==> config.mk <==
export PLATFORM = ihp-sg13g2
export DESIGN_NAME = spi_clk_engine
export DESIGN_NICKNAME = d
export VERILOG_FILES = /design/src/rtl/spi_clk_pkg.sv /design/src/rtl/spi_sclk_div.sv /design/src/rtl/spi_clk_engine.sv
export SDC_FILE = /design/constraint.sdc
export NUM_CORES = 1
export LEC_CHECK = 0
export BUFFER_PORTS_ARGS = -buffer_cell sg13g2_buf_4
export CAP_MARGIN = 20
export CORE_MARGIN = 20
export CORE_UTILIZATION = 64
export DETAILED_ROUTE_END_ITERATION = 10
export PLACE_DENSITY = 0.95
export SETUP_SLACK_MARGIN = 0.3
export SKIP_LAST_GASP = 1
export SYNTH_ARGS = -nofsm -noshare
export SYNTH_HDL_FRONTEND = slang
export SYNTH_SLANG_ARGS = --single-unit
==> constraint.sdc <==
create_clock -name i_sys_clk -period 3.8 [get_ports i_sys_clk]
set_input_delay 0.38 -clock i_sys_clk [delete_from_list [all_inputs] [get_ports i_sys_clk]]
set_output_delay 0.38 -clock i_sys_clk [all_outputs]
set_load 0.005 [all_outputs]
==> src/rtl/spi_clk_pkg.sv <==
// Shared types and helpers for the SPI clock engine: one-hot phase encoding,
// clock-mode constants and the minimum-value normalisation for timing inputs.
package spi_clk_pkg;

  typedef enum logic [4:0] {
    ST_IDLE  = 5'b00001,
    ST_SETUP = 5'b00010,
    ST_DATA  = 5'b00100,
    ST_HOLD  = 5'b01000,
    ST_GAP   = 5'b10000
  } spiState_t;

  localparam logic CPOL_IDLE_LOW    = 1'b0;
  localparam logic CPHA_LEAD_SAMPLE = 1'b0;
  localparam logic CPHA_LEAD_SHIFT  = 1'b1;

  localparam logic [7:0] MIN_PERIOD = 8'd2;
  localparam logic [7:0] MIN_DELAY  = 8'd1;

  // Raises a timing value to its smallest usable setting.
  function automatic logic [7:0] normMin(input logic [7:0] value, input logic [7:0] minValue);
    return (value < minValue) ? minValue : value;
  endfunction

endpackage

==> src/rtl/spi_sclk_div.sv <==
// SCLK divider: runs a per-bit period counter while the engine is in DATA and
// reports leading/trailing ticks for the edge being registered this cycle.
module spi_sclk_div (
  input  logic       i_clk,
  input  logic       i_rst,
  input  logic       i_start,
  input  logic       i_run,
  input  logic [7:0] i_period,
  input  logic       i_cpol,
  output logic       o_sclk,
  output logic       o_lead,
  output logic       o_trail,
  output logic       o_wrap
);

  logic [7:0] r_cnt;
  logic       r_sclk;
  logic [7:0] w_h1;
  logic [7:0] w_cntNext;

  // The active half gets the extra cycle when the period is odd.
  assign w_h1      = i_period - {1'b0, i_period[7:1]};
  assign o_wrap    = (r_cnt == (i_period - 8'd1));
  assign w_cntNext = o_wrap ? 8'd0 : (r_cnt + 8'd1);
  assign o_lead    = i_start | (i_run & o_wrap);
  assign o_trail   = i_run & (w_cntNext == w_h1);
  assign o_sclk    = r_sclk;

  always_ff @(posedge i_clk) begin
    if (i_rst) begin
      r_cnt  <= 8'd0;
      r_sclk <= 1'b0;
    end else if (i_start) begin
      r_cnt  <= 8'd0;
      r_sclk <= ~i_cpol;
    end else if (i_run) begin
      r_cnt <= w_cntNext;
      if (o_lead) begin
        r_sclk <= ~i_cpol;
      end else if (o_trail) begin
        r_sclk <= i_cpol;
      end
    end else begin
      r_cnt  <= 8'd0;
      r_sclk <= i_cpol;
    end
  end

endmodule

==> src/rtl/spi_clk_engine.sv <==
// SPI master timing engine: sequences slave selects, SCLK and shift/sample
// strobes through setup, data, hold and inter-frame gap, with burst frames.
module spi_clk_engine
  import spi_clk_pkg::*;
#(
  parameter int MAX_FRAME_BITS = 32,
  parameter int NUM_SS         = 4,
  parameter int FB_W           = $clog2(MAX_FRAME_BITS + 1),
  localparam int SS_W          = (NUM_SS > 1) ? $clog2(NUM_SS) : 1
) (
  input  logic              i_sys_clk,
  input  logic              i_sys_rst,
  input  logic              i_spi_start,
  input  logic [FB_W-1:0]   i_frame_bits,
  input  logic [SS_W-1:0]   i_ss_sel,
  input  logic [7:0]        i_clk_period,
  input  logic [7:0]        i_setup_cycles,
  input  logic [7:0]        i_hold_cycles,
  input  logic [7:0]        i_tx2tx_cycles,
  input  logic              i_cpol,
  input  logic              i_cpha,
  input  logic              i_burst,
  output logic              o_busy,
  output logic [NUM_SS-1:0] o_ss_n,
  output logic              o_sclk,
  output logic              o_frame_start,
  output logic              o_shift_strobe,
  output logic              o_sample_strobe,
  output logic              o_frame_done
);

  // Out-of-range indices match no bit, so the frame runs with no slave selected.
  function automatic logic [NUM_SS-1:0] selMask(input logic [SS_W-1:0] sel);
    logic [NUM_SS-1:0] mask;
    mask = '1;
    for (int i = 0; i < NUM_SS; i++) begin
      if (sel == SS_W'(i)) mask[i] = 1'b0;
    end
    return mask;
  endfunction

  spiState_t         r_state;
  logic [7:0]        r_cnt;
  logic [FB_W-1:0]   r_bitCnt;
  logic              r_busy;
  logic [NUM_SS-1:0] r_ssN;
  logic              r_frameStart;
  logic              r_done;
  logic              r_shift;
  logic              r_sample;

  logic [FB_W-1:0]   r_frameBits;
  logic [7:0]        r_period;
  logic [7:0]        r_setup;
  logic [7:0]        r_hold;
  logic [7:0]        r_gap;
  logic              r_cpol;
  logic              r_cpha;
  logic              r_burst;

  logic              w_idleStart;
  logic              w_holdExit;
  logic              w_burstRelatch;
  logic              w_latch;
  logic              w_cpolNext;
  logic [FB_W-1:0]   w_frameBitsN;
  logic              w_lastBit;
  logic              w_divStart;
  logic              w_divRun;
  logic              w_sclk;
  logic              w_lead;
  logic              w_trail;
  logic              w_wrap;

  assign w_idleStart    = (r_state == ST_IDLE) && i_spi_start;
  assign w_holdExit     = (r_state == ST_HOLD) && (r_cnt == r_hold);
  assign w_burstRelatch = w_holdExit && r_burst && i_spi_start;
  assign w_latch        = w_idleStart || w_burstRelatch;
  // The divider must see the new polarity on the very edge that latches it.
  assign w_cpolNext     = w_latch ? i_cpol : r_cpol;
  assign w_frameBitsN   = ((i_frame_bits == '0) || (i_frame_bits > FB_W'(MAX_FRAME_BITS)))
                        ? FB_W'(MAX_FRAME_BITS) : i_frame_bits;
  assign w_lastBit      = (r_bitCnt == (r_frameBits - FB_W'(1)));
  assign w_divStart     = (r_state == ST_SETUP) && (r_cnt == r_setup);
  assign w_divRun       = (r_state == ST_DATA) && !(w_wrap && w_lastBit);

  spi_sclk_div u_sclkDiv (
    .i_clk    (i_sys_clk),
    .i_rst    (i_sys_rst),
    .i_start  (w_divStart),
    .i_run    (w_divRun),
    .i_period (r_period),
    .i_cpol   (w_cpolNext),
    .o_sclk   (w_sclk),
    .o_lead   (w_lead),
    .o_trail  (w_trail),
    .o_wrap   (w_wrap)
  );

  always_ff @(posedge i_sys_clk) begin
    if (i_sys_rst) begin
      r_frameBits <= FB_W'(MAX_FRAME_BITS);
      r_period    <= MIN_PERIOD;
      r_setup     <= MIN_DELAY;
      r_hold      <= MIN_DELAY;
      r_gap       <= 8'd0;
      r_cpol      <= CPOL_IDLE_LOW;
      r_cpha      <= CPHA_LEAD_SAMPLE;
      r_burst     <= 1'b0;
    end else if (w_latch) begin
      r_frameBits <= w_frameBitsN;
      r_period    <= normMin(i_clk_period, MIN_PERIOD);
      r_setup     <= normMin(i_setup_cycles, MIN_DELAY);
      r_hold      <= normMin(i_hold_cycles, MIN_DELAY);
      r_gap       <= i_tx2tx_cycles;
      r_cpol      <= i_cpol;
      r_cpha      <= i_cpha;
      r_burst     <= i_burst;
    end
  end

  // Phase counter r_cnt counts 1..limit inside SETUP, HOLD and GAP.
  always_ff @(posedge i_sys_clk) begin
    if (i_sys_rst) begin
      r_state      <= ST_IDLE;
      r_cnt        <= 8'd0;
      r_bitCnt     <= '0;
      r_busy       <= 1'b0;
      r_ssN        <= '1;
      r_frameStart <= 1'b0;
      r_done       <= 1'b0;
      r_shift      <= 1'b0;
      r_sample     <= 1'b0;
    end else begin
      r_frameStart <= 1'b0;
      r_done       <= 1'b0;
      r_shift      <= 1'b0;
      r_sample     <= 1'b0;

      // In mode 0 the final trailing edge has no next bit to shift out.
      if (w_lead) begin
        if (r_cpha == CPHA_LEAD_SHIFT) r_shift <= 1'b1;
        else                           r_sample <= 1'b1;
      end
      if (w_trail) begin
        if (r_cpha == CPHA_LEAD_SHIFT) r_sample <= 1'b1;
        else if (!w_lastBit)           r_shift <= 1'b1;
      end

      case (r_state)
        ST_IDLE: begin
          if (i_spi_start) begin
            r_state      <= ST_SETUP;
            r_cnt        <= 8'd1;
            r_busy       <= 1'b1;
            r_ssN        <= selMask(i_ss_sel);
            r_frameStart <= 1'b1;
          end
        end
        ST_SETUP: begin
          if (r_cnt == r_setup) begin
            r_state  <= ST_DATA;
            r_bitCnt <= '0;
          end else begin
            r_cnt <= r_cnt + 8'd1;
          end
        end
        ST_DATA: begin
          if (w_wrap) begin
            if (w_lastBit) begin
              r_state <= ST_HOLD;
              r_cnt   <= 8'd1;
            end else begin
              r_bitCnt <= r_bitCnt + FB_W'(1);
            end
          end
        end
        ST_HOLD: begin
          if (w_holdExit) begin
            r_done <= 1'b1;
            r_cnt  <= 8'd1;
            if (w_burstRelatch) begin
              r_state      <= ST_SETUP;
              r_frameStart <= 1'b1;
            end else begin
              r_ssN <= '1;
              if (r_gap == 8'd0) begin
                r_state <= ST_IDLE;
                r_busy  <= 1'b0;
              end else begin
                r_state <= ST_GAP;
              end
            end
          end else begin
            r_cnt <= r_cnt + 8'd1;
          end
        end
        ST_GAP: begin
          if (r_cnt == r_gap) begin
            r_state <= ST_IDLE;
            r_busy  <= 1'b0;
          end else begin
            r_cnt <= r_cnt + 8'd1;
          end
        end
        default: begin
          r_state <= ST_IDLE;
          r_busy  <= 1'b0;
          r_ssN   <= '1;
        end
      endcase
    end
  end

  assign o_busy          = r_busy;
  assign o_ss_n          = r_ssN;
  assign o_sclk          = w_sclk;
  assign o_frame_start   = r_frameStart;
  assign o_shift_strobe  = r_shift;
  assign o_sample_strobe = r_sample;
  assign o_frame_done    = r_done;

endmodule

Word-level counts from Yosys, hierarchy flattened

Cells that the tools add are included.

Flip-flop bits (word level): 78
Output and inout bits: 10

Bitwise operators: 8
Add/sub/neg operators: 6
Reduce and logical (&&, ||, !) cells: 24
Eq/ne operators: 26
$lt $le $gt $ge: 4
Multiplexer cells: 58

Operators by type and width:

| operator            | number |
|---|---|
| $mux 8              | 10 |
| $eq 8x8->1          | 5 |
| $mux 5              | 8 |
| $pmux 8 s5          | 1 |
| $mux 1              | 27 |
| $pmux 5 s5          | 1 |
| $mux 6              | 4 |
| $reduce_and 6->1    | 3 |
| $add 8x1->8 const B | 2 |
| $lt 8x1->1 const B  | 2 |
| $ne 2x2->1 const B  | 8 |
| $mux 4              | 3 |
| $pmux 4 s3          | 1 |
| $pmux 6 s2          | 1 |
| $logic_not 8->1     | 1 |
| $lt 8x2->1 const B  | 1 |
| $reduce_and 4->1    | 2 |
| $sub 8x1->8 const B | 1 |
| $sub 8x7->8         | 1 |
| $logic_and 1x1->1   | 7 |
| $add 6x1->6 const B | 1 |
| $eq 6x6->1          | 1 |
| $gt 6x6->1 const B  | 1 |
| $logic_not 6->1     | 1 |
| other kinds (22)    | 33 |

Longest topological paths before layout

Gate-level depths: netlist of the first run.

Depth in word-level cells: 11
Depth in mapped cells: 12
Depth with buffers taken out: 9

Modules after synthesis

Synthesis of the first run repeated with hierarchy kept, for this count alone.

Cell total of the unflattened synthesis: 606
Area, all modules: 9,540.0 µm²

Modules (own cells, without submodules):

| module         | cells an instance | instances | sequential area each (µm²) | area each (µm²) |
|---|---|---|---|---|
| spi_clk_engine | 460               | 1         | 3,380.2                    | 7,502.4 |
| spi_sclk_div   | 146               | 1         | 440.9                      | 2,037.5 |

Least setup slack after synthesis of the first run

Ideal clock, no wire load.

Path type: reg2reg
Start point: register r_period[3]
End point: register r_cnt[2]
Library setup time: 126 ps
Slack: 1,884 ps
Stages on the path, launching flop included: 12
Required time: 3,674 ps
Arrival time: 1,789 ps
Path through: dfrbpq_1 -> buf_8 -> or4_1 -> nor4_1 -> a221oi_1 -> nor4_2 -> a21oi_2 -> nor4_2 -> nor2b_2 -> buf_8 -> nand4_1 -> a21oi_1

Cells in the longest elaborated chain, start to end: 4

Ends and longest elaborated chain:

| item                              | RTL line              | source |
|---|---|---|
| start: declaration                | spi_clk_engine.sv:53  | `logic [7:0] r_period;` |
| start signal: assignment          | spi_clk_engine.sv:112 | `r_period <= normMin(i_clk_period, MIN_PERIOD);` |
| $sub 8x1->8                       | spi_sclk_div.sv:23    | `assign o_wrap = (r_cnt == (i_period - 8'd1));` |
| $eq 8x8->1                        | spi_sclk_div.sv:23    |  |
| $ne 2x1->1 (no source line)       | --                    |  |
| $reduce_and 6->1 (no source line) | --                    |  |
| end signal: assignment            | spi_clk_engine.sv:165 | `r_cnt <= r_cnt + 8'd1;` |
| end signal: assignment            | spi_clk_engine.sv:195 | `r_cnt <= r_cnt + 8'd1;` |
| end signal: assignment            | spi_clk_engine.sv:203 | `r_cnt <= r_cnt + 8'd1;` |
| end: declaration                  | spi_clk_engine.sv:43  | `logic [7:0] r_cnt;` |

No other way between the ends.
A chain may end at the register's enable or synchronous reset.

Worst setup path after layout of the first run

Start point: register r_period[0]
End point: register r_cnt[7]

Same word-level chain as after synthesis.

==> out/qor.txt, run 1 <==
leading cell types in the layout, fill and taps excluded = sg13g2_nand2_1 (94), sg13g2_dfrbpq_1 (78), sg13g2_tiehi (78), sg13g2_a21oi_1 (60), sg13g2_buf_4 (56)
clock tree from TritonCTS = done
detailed-route wire length per cell = 23.15 um
transition time at the pin with the least slew margin = 0.3950 ns
top-area cell type share of the netlist area = 42.95%
launching element type of the critical path = flop
most area-consuming cells after synthesis = sg13g2_dfrbpq_1 (43%), sg13g2_nand2_1 (7.7%), sg13g2_a21oi_1 (6.1%), sg13g2_xnor2_1 (4.7%), sg13g2_nor2_1 (4.0%)
mean instance size in the synthesized netlist = 14.66 sq um
Iteration-0 DRC Markers = 377
antenna cell count = 0
CP max stage delay = 0.36 ns
worst-skew pair later-pin latency = 0.34 ns
setup bufs post-CTS = 0
Final Slew Violations = 0
Max stage delay cell, worst path = sg13g2_nor4_2
failing checks = max-fanout violations
required arrival time at the worst endpoint = 4.01 ns
smallest hold slack = 0.1964 ns
DRC Markers = 0
worst vdd rail ir drop = 3.672 mV
number of buffers and inverters on the critical path = 0
Syn Inst Count = 607
total of warnings raised by yosys = 1
type of the worst min-delay path = primary input to flop
f_max = 0.4122 GHz
Setup Viol. Count Final = 0
initial cell density of the core = 66.72%
Reg2Reg Launch Point = r_period[0]
leak pwr = 244.1 nW
Critical Setup Path Class = flop to flop
proportion of synthesized chip area in sequential cells = 42.95%
Setup Total Neg Slack = 0 ns
count of nets left with antenna violations after detail routing = 0
Die Wd = 157.9 um
number of unique standard cell types used by synthesis = 33
number of fillers in the final layout = 553
Die Ht = 157.9 um
Die ar. = 24940 sq um
all-layer global routing usage = 9.684%
P per Cell Area = 292.8 nW/um^2
CP Capture Type = flop
well tap count = 0
clock period minus final worst setup slack = 2.426 ns
post-layout total power = 3.055 mW
CTS sink cnt = 78
end point of the worst hold path = o_shift_strobe
final layout net count = 785
total global routing overflow = 0
number of max-fanout violations in the final report = 1
area added between synthesis and finish = 17.25%
pin count of the biggest net entering global routing = 17
clock tree skew after final layout = 0.007769 ns
IO Pins = 56
post-detailed-route via-to-cell ratio = 6.124
count of buffers from port buffering = 55
Worst R2R Setup Slack = 1.37 ns
number of maximum-capacitance violations = 0
data arrival time of the worst path = 2.63 ns
most frequent cell on the critical path = sg13g2_nor4_2
cells traversed along the worst timing path = nor4_2 > xnor2_1 > a221oi_1 > nor4_2 > a21oi_2 > nor4_2 > nor2b_2 > nand4_1 > a21oi_1
Top delay family on crit path = simple AND/OR/NAND/NOR gates
Min-Delay Startpoint = i_sys_rst
layout cell share with drive strength beyond 1 = 10.55%
hold buffer count at cts = 0
TritonRoute pass-1 iters = 5
number of antenna violations at the first check in global routing = 0
global placement routability congestion = 0.5318
clock transition at the register clock pins on the worst setup and hold paths after CTS = 0.03 ns
status = complete, but fails checks
#FFs+latches synth = 78
core area = 13340 sq um
crit-path max FO = 8
cell count along the critical path = 9
Fin. Hold Viols = 0
logic depth of the worst register-to-register path = 9
CTS max path bufs = 2
fin crit share = 63.84%
post-synthesis cell area = 8898 sq um
library cell used as clock root buffer = sg13g2_buf_4
number of core rows = 30
DPL Wire Length = 13570 um
via count of the first global-routing pass = 4315
worst-case headroom to the max-slew limit = 84.25%
CTS buffer count = 17
critical register-to-register path endpoint = r_cnt[7]
leading cell type in the layout, fill and taps excluded = sg13g2_nand2_1
cell taking the most area after synthesis = sg13g2_dfrbpq_1
number of instances resized during post-cts repair = 0
unrepaired setup endpoints after global routing = no
wire length of the first global-routing pass = 27540 um
post-detailed-routing wire length = 17110 um
total via count in the routed design = 4526
H-tree depth = 4
number of cells traversed by the worst hold path = 2
[cells in the mapped netlist (all sizes together)]
| master | count |
|---|---|
| or3 | 5 |
| or4 | 3 |
| a21oi | 61 |
| and4 | 4 |
| nor4 | 19 |
| nand2 | 94 |
| nand3 | 11 |
| and3 | 5 |
| nor2 | 49 |
| dfrbpq | 78 |
| or2 | 6 |
| and2 | 13 |
| xor2 | 21 |
| nand4 | 14 |
| mux2 | 6 |
| inv | 20 |
| nor3 | 18 |
| a21o | 1 |
| buf | 52 |
| a22oi | 10 |
| nand3b | 17 |
| o21ai | 39 |
| xnor2 | 29 |
| nor2b | 15 |
| a221oi | 4 |
| nand2b | 12 |
| tiehi | 1 |
[worst reg2reg max path: stages (launching register included)]
cell             delay (ns)
sg13g2_dfrbpq_1        0.24
sg13g2_nor4_2          0.26
sg13g2_xnor2_1         0.15
sg13g2_a221oi_1        0.14
sg13g2_nor4_2          0.34
sg13g2_a21oi_2         0.22
sg13g2_nor4_2          0.36
sg13g2_nor2b_2         0.30
sg13g2_nand4_1         0.17
sg13g2_a21oi_1         0.10
[flip-flops by register name (all words and copies together), names as in the netlist]
| signal | count |
|---|---|
| r_cnt | 8 |
| r_gap | 8 |
| r_hold | 8 |
| r_period | 8 |
| r_setup | 8 |
| u_sclkDiv.r_cnt | 8 |
| r_bitCnt | 6 |
| r_frameBits | 6 |
| r_state | 5 |
| o_ss_n | 4 |
| o_busy | 1 |
| o_frame_done | 1 |
| o_frame_start | 1 |
| o_sample_strobe | 1 |
| o_shift_strobe | 1 |
| r_burst | 1 |
| r_cpha | 1 |
| r_cpol | 1 |
| u_sclkDiv.o_sclk | 1 |
[per-layer routing]
metal   wire length (um)  GRT usage [%]  vias up
Metal3              6693          13.29      200
Metal1                 -              -     2311
Metal4              1160         0.1676        5
Metal2              9215          26.91     2010
Metal5                37              0        -
[where the power goes]
group | internal (mW) | switching (mW) | total [mW]
Sequential | 1.39 | 0.126 | 1.51
Clock | 0.319 | 0.209 | 0.527
Combinational | 0.415 | 0.601 | 1.02
[logic make-up after synthesis]
family / after synthesis / share of synthesized area, %
simple gates: 285 / 28.88
compound gates: 115 / 12.27
flops: 78 / 42.95
buf+inv: 72 / 6.444
xor+xnor: 50 / 8.157
mux: 6 / 1.224
other cells: 1 / 0.08157
[metrics by stage]
step	cells	utilization [%]	instance area, sq um	setup slack (ns)
after floorplan	684	-	9457	1.884
after global placement	720	75.21	10030	1.495
after CTS	739	78.23	10430	1.409
after detailed placement	720	75.21	10030	1.467
after global routing	739	78.23	10430	1.204
final	739	78.23	10430	1.374
[worst max path at each step]
stage,slack [ns],from,endpoint
after floorplan,1.88,r_period[3],r_cnt[2]
after global placement,1.50,r_period[0],r_cnt[7]
after detailed placement,1.47,r_period[7],r_cnt[7]
after CTS,1.41,r_period[0],r_cnt[7]
after global routing,1.20,r_period[2],r_cnt[2]
final,1.37,r_period[0],r_cnt[7]
[area by class of cell]
type                    instances  area, sq um  share of cell area [%]
clock buffers                  17        391.9                   3.757
clock inverters                 2        10.89                  0.1043
inverters                      20        108.9                   1.043
multi-input cells             456         4496                   43.10
flip-flops and latches         78         3821                   36.63
tie cells                      78        566.1                   5.426
repair buffers                 88         1038                   9.948
Note: power is estimated with default switching activity, not from simulation.
==> run 2, diff against run 1 <==
CORE_UTILIZATION = 60   (was 64)
PLACE_DENSITY = 0.92   (was 0.95)
clock period = 2.36 ns   (was 3.8 ns; I/O delays follow)
==> out/qor.txt, run 2 (same netlist as run 1, synthesis figures left out) <==
status = complete, but fails checks
failing checks = max-fanout violations
Setup crit start = r_period[0]
smallest hold slack = 0.07479 ns
P per Cell Area = 471.2 nW/um^2
f_max = 0.5005 GHz
Setup Viol. Count Final = 0
total via count in the routed design = 4619
via count of the first global-routing pass = 4449
Final Slew Violations = 0
count of buffers from port buffering = 55
Setup Total Neg Slack = 0 ns
leading cell types in the layout, fill and taps excluded = sg13g2_nand2_1 (94), sg13g2_tiehi (78), sg13g2_dfrbpq_1 (77), sg13g2_a21oi_1 (60), sg13g2_buf_4 (56)
Die ar. = 26170 sq um
post-route core utilization = 74.49%
pin count of the biggest net entering global routing = 17
worst-case headroom to the max-slew limit = 87.91%
Fin. Hold Viols = 0
H-tree depth = 4
data arrival time of the worst path = 2.21 ns
TritonRoute pass-1 iters = 5
Setup WS pre-CTS = 0.2441 ns
worst-skew pair later-pin latency = 0.33 ns
Iteration-0 DRC Markers = 354
number of antenna violations at the first check in global routing = 0
library cell used as clock root buffer = sg13g2_buf_4
final cell count without fillers = 756
area added between synthesis and finish = 19.13%
number of max-fanout violations in the final report = 1
all-layer global routing usage = 9.038%
post-route standard cell area excluding fillers = 10600 sq um
Min-Delay Startpoint = i_burst
CTS buffer count = 17
# placed instances = 724
CP Capture Type = flop
cells traversed along the worst timing path = buf_1 > nor2_1 > nor4_1 > a21oi_1 > or4_1 > nor3_2 > nor2_2 > buf_1 > nor4_2 > xnor2_1 > nor2_1
final layout net count = 802
clock period minus final worst setup slack = 1.998 ns
initial cell density of the core = 62.53%
global placement routability congestion = 0.5427
leak pwr = 289.8 nW
number of maximum-capacitance violations = 0
well tap count = 0
core area = 14230 sq um
type of the worst min-delay path = primary input to flop
post-route setup slack = 0.3620 ns
Reg2Reg Launch Point = r_period[0]
total global routing overflow = 0
post-detailed-routing wire length = 17530 um
launching element type of the critical path = flop
worst vdd rail ir drop = 13.01 mV
Max stage delay cell, worst path = sg13g2_dfrbpq_1
detailed-route wire length per cell = 23.19 um
post-detailed-route via-to-cell ratio = 6.110
transition time at the pin with the least slew margin = 0.3033 ns
CTS max path bufs = 2
fin crit share = 84.66%
instance area at placement = 10060 sq um
DRC Markers = 0
count of nets left with antenna violations after detail routing = 0
DPL Wire Length = 13730 um
crit-path max FO = 8
IO Pins = 56
Die Wd = 161.8 um
clock tree skew after final layout = 0.006462 ns
unrepaired setup endpoints after global routing = no
required arrival time at the worst endpoint = 2.57 ns
antenna cell count = 0
clock transition at the register clock pins on the worst setup and hold paths after CTS = 0.03 ns
post-layout total power = 4.995 mW
Critical Setup Path Class = flop to flop
number of buffers and inverters on the critical path = 2
number of core rows = 31
layout cell share with drive strength beyond 1 = 12.17%
CP max stage delay = 0.25 ns
Top delay family on crit path = simple AND/OR/NAND/NOR gates
Die Ht = 161.8 um
clock tree from TritonCTS = done
leading cell type in the layout, fill and taps excluded = sg13g2_nand2_1
wire length of the first global-routing pass = 27390 um
CTS sink cnt = 78
-- run 2: cell count changes in the layout (fill, tap and decap cells not counted), moves of 2 or more --
cell | before | now
sg13g2_buf_2 | 0 | 8
sg13g2_buf_1 | 33 | 42
sg13g2_nor2_2 | 0 | 2
sg13g2_nor2_1 | 49 | 47
-- run 2: layout make-up --
class,instances,area (sq um)
flip-flops and latches,78,3823
fillers,624,3631
multi-input cells,456,4523
clock inverters,2,10.89
repair buffers,105,1176
inverters,20,108.9
tie cells,78,566.1
clock buffers,17,391.9
-- run 2: what timing repair did --
item	CTS	global route
cloned	0	0
setup buffers	0	13
setup endpoints to repair	21	50
gates resized for setup	3	9
pin swaps	0	5
hold buffers	0	0
-- run 2: final timing paths --
path                            cells after the start          end  slack (ns)
worst max-delay path                               11  r_bitCnt[5]        0.36
worst min-delay path                                3      r_burst        0.07
worst max register to register                     11  r_bitCnt[5]        0.36
worst min register to register                      2       o_busy        0.29
-- run 2: worst register-to-register path: stages, from the launching register on --
cell and delay (ns):
sg13g2_dfrbpq_1 0.25, sg13g2_buf_1 0.20, sg13g2_nor2_1 0.10, sg13g2_nor4_1 0.21, sg13g2_a21oi_1 0.10, sg13g2_or4_1 0.23
sg13g2_nor3_2 0.16, sg13g2_nor2_2 0.12, sg13g2_buf_1 0.15, sg13g2_nor4_2 0.17, sg13g2_xnor2_1 0.14, sg13g2_nor2_1 0.05
-- run 2: layer usage --
| layer | track usage, % | routed length [um] | vias to the layer above | part of all wire, % |
|---|---|---|---|---|
| Metal4 | 0.3319 | 953 | 4 | 5.4 |
| Metal1 | - | - | 2336 | - |
| Metal3 | 12.48 | 6835 | 196 | 39 |
| Metal5 | 0 | 16 | - | 0.091 |
| Metal2 | 24.91 | 9725 | 2083 | 55 |
-- run 2: report_power, final --
group	total [mW]	switching, mW	internal [mW]
logic	1.71	0.993	0.720
clock network	0.859	0.346	0.513
registers	2.42	0.192	2.23
total	4.99	1.53	3.46
==> run 3, diff against run 2 <==
ABC_AREA = 1   (was unset)
CORE_UTILIZATION = 53   (was 60)
PLACE_DENSITY = 0.87   (was 0.92)
clock period = 1.75 ns   (was 2.36 ns; I/O delays follow)
==> out/qor.txt, run 3 <==
status = complete, but fails checks
failing checks = max-fanout violations, negative setup slack
post-layout total power = 4.606 mW
clock tree skew after final layout = 0.009628 ns
wire length of the first global-routing pass = 29300 um
global placement routability congestion = 0.5194
CTS buffer count = 17
top_reg_cell synth = sg13g2_dfrbpq_1
IO Pins = 56
number of cells traversed by the worst hold path = 3
total via count in the routed design = 4991
post-route standard cell area excluding fillers = 11300 sq um
P per Cell Area = 407.6 nW/um^2
post-detailed-route via-to-cell ratio = 5.900
number of fillers in the final layout = 614
core area = 15210 sq um
pin count of the biggest net entering global routing = 17
library cell used as clock root buffer = sg13g2_buf_4
main combinational cell family by area after synthesis = simple AND/OR/NAND/NOR gates
H-tree depth = 4
area added between synthesis and finish = 34.17%
sequential group share of total power = 57.0%
Reg area = 3834 sq um
Syn Inst Count = 605
Iteration-0 DRC Markers = 405
leading cell types in the layout, fill and taps excluded = sg13g2_buf_1 (78), sg13g2_tiehi (78), sg13g2_inv_1 (75), sg13g2_dfrbpq_1 (71), sg13g2_buf_4 (64)
required arrival time at the worst endpoint = 1.97 ns
Die ar. = 27580 sq um
Setup WS pre-CTS = -0.08859 ns
number of antenna violations at the first check in global routing = 0
Critical Setup Path Class = flop to flop
clock period minus final worst setup slack = 2.024 ns
CTS max path bufs = 2
final cell count without fillers = 846
clock transition at the register clock pins on the worst setup and hold paths after CTS = 0.04 ns
Metal4 track demand over resource = 0.5846%
cell taking the most area after synthesis = sg13g2_dfrbpq_1
clock tree from TritonCTS = done
all-layer global routing usage = 9.134%
count of buffers from port buffering = 55
smallest hold slack = 0.02029 ns
proportion of synthesized chip area in sequential cells = 45.37%
top-area cell type share of the netlist area = 45.37%
number of buffers and inverters on the critical path = 2
number of unique standard cell types used by synthesis = 32
post-synthesis share of cell area spent on and, or, nand and nor gates = 25.70%
most area-consuming cells after synthesis = sg13g2_dfrbpq_1 (45%), sg13g2_nand2_1 (6.5%), sg13g2_nor2_1 (6.0%), sg13g2_a21oi_1 (6.0%), sg13g2_o21ai_1 (5.8%)
transition time at the pin with the least slew margin = 0.2969 ns
final layout net count = 879
CTS sink cnt = 78
Top delay family on crit path = simple AND/OR/NAND/NOR gates
number of max-fanout violations in the final report = 1
via count of the first global-routing pass = 4527
multiplexer area fraction after synthesis = 0%
DPL Wire Length = 13300 um
Metal2 usage in global routing = 26.99%
Metal3 Use GR = 11.03%
parity-gate share of the synthesized area counting xor and xnor cells = 8.617%
list of most frequent post-synthesis cells = sg13g2_inv_1 (79), sg13g2_dfrbpq_1 (78), sg13g2_nand2_1 (75), sg13g2_nor2_1 (70), sg13g2_a21oi_1 (56)
Most Crowded Layer GR = Metal2
unrepaired setup endpoints after global routing = yes
f_max = 0.4942 GHz
detailed-route wire length per cell = 22.93 um
internal power of the cells = 3.656 mW
multi-input logic area = 4199 sq um
total of warnings raised by yosys = 1
CP Capture Type = flop
number of core rows = 32
well tap count = 0
DRC Markers = 0
#FFs+latches synth = 78
post-synthesis cell area = 8422 sq um
TritonRoute pass-1 iters = 5
crit-path max FO = 6
data arrival time of the worst path = 2.25 ns
layout cell share with drive strength beyond 1 = 22.34%
worst vdd rail ir drop = 6.065 mV
initial cell density of the core = 55.37%
CP max stage delay = 0.21 ns
fin crit share = 115.6%
Die Wd = 166.1 um
post-route core utilization = 74.28%
type of the worst min-delay path = primary input to flop
antenna cell count = 0
Final Slew Violations = 0
instance area at placement = 9963 sq um
number of maximum-capacitance violations = 0
count of nets left with antenna violations after detail routing = 0
part of the power in the clock network = 27.6%
Setup Total Neg Slack = -1.813 ns
Die Ht = 166.1 um
cell count along the critical path = 19
worst-skew pair later-pin latency = 0.34 ns
Compound-Gate Fraction of Synth Area = 12.75%
logic depth of the worst register-to-register path = 19
cell with the most instances after synthesis = sg13g2_inv_1
Fin. Hold Viols = 0
switch share = 20.61%
mean instance size in the synthesized netlist = 13.92 sq um
total global routing overflow = 0
Max stage delay cell, worst path = sg13g2_dfrbpq_2
launching element type of the critical path = flop
cells traversed along the worst timing path = inv_1 > nand2_2 > nand2_2 > nand2_1 > nand2_1 > nor2_1 > nand2_1 > nor2_2 > nand2_1 > nor2b_2 > nand2_2 > buf_4 > nand2_2 > xor2_1 > nor2b_2 > nand3_1 > nand2_1 > nand2_2 > nor2b_2
worst-case headroom to the max-slew limit = 88.16%
leak pwr = 334.0 nW
Setup Viol. Count Final = 21
post-detailed-routing wire length = 19400 um
total net switching power = 0.9495 mW
post-route setup slack = -0.2736 ns
# placed instances = 760
share of total power in combinational logic = 15.4%
## run 3: changes by cell type after synthesis, sizes merged, moves of 11 or more
| cell | previous run | this run |
|---|---|---|
| and2 | 13 | 2 |
| buf | 52 | 22 |
| inv | 20 | 80 |
| nand2 | 94 | 82 |
| nand3 | 11 | 32 |
| nand3b | 17 | 1 |
| nor2 | 49 | 74 |
| o21ai | 39 | 54 |
## run 3: final cells by class
cell class	instances	share of cell area, %
Clock inverter	2	0.09634
Sequential cell	78	33.93
Inverter	80	4.062
Multi-Input combinational cell	424	37.15
Tie cell	78	5.010
Clock buffer	30	4.303
Timing Repair Buffer	154	15.45
## run 3: final timing paths
kind | endpoint | slack (ns) | from
worst max register to register | u_sclkDiv.o_sclk | -0.27 | r_period[1]
worst min-delay path | r_hold[1] | 0.02 | i_hold_cycles[1]
worst min register to register | r_setup[1] | 0.30 | r_setup[1]
worst max-delay path | u_sclkDiv.o_sclk | -0.27 | r_period[1]
## run 3: power by group through the flow
stage	registers, mW	logic, mW	clock network [mW]
2_1_floorplan	2.62	0.395	0
3_3_place_gp	2.64	0.555	0
3_5_place_dp	2.64	0.583	0
4_1_cts	2.62	0.635	1.29
5_1_grt	2.63	0.772	1.37
6_report	2.63	0.708	1.27
## run 3: repair_timing
item,CTS,global route
pin swaps,30,22
gates resized for setup,61,35
setup buffers,28,23
endpoints found under the setup margin,75,76
hold buffers,3,0
hold endpoints to repair,3,0
## run 3: cell families (layout without fill, tap and decap cells)
family | Yosys count | in the layout
AOI/OAI and AO/OA | 116 | 116
xor gates and xnor gates | 50 | 50
buffers and inverters | 102 | 266
DFF | 78 | 78
other | 1 | 78
and+or+nand+nor | 258 | 258
## run 3: worst register-to-register path, stage delays in order (launching register included)
cell,delay (ns)
sg13g2_dfrbpq_2,0.21
sg13g2_inv_1,0.06
sg13g2_nand2_2,0.06
sg13g2_nand2_2,0.07
sg13g2_nand2_1,0.05
sg13g2_nand2_1,0.07
sg13g2_nor2_1,0.07
sg13g2_nand2_1,0.09
sg13g2_nor2_2,0.10
sg13g2_nand2_1,0.11
sg13g2_nor2b_2,0.09
sg13g2_nand2_2,0.13
sg13g2_buf_4,0.11
sg13g2_nand2_2,0.05
sg13g2_xor2_1,0.13
sg13g2_nor2b_2,0.13
sg13g2_nand3_1,0.15
sg13g2_nand2_1,0.09
sg13g2_nand2_2,0.05
sg13g2_nor2b_2,0.08
## run 3: layer usage
metal   vias to the layer above  wire [um]  part of all wire, %
Metal5                        -         53                 0.27
Metal4                        7       2082                   11
Metal3                      350       6541                   34
Metal2                     2208      10720                   55
Metal1                     2426          -                    -
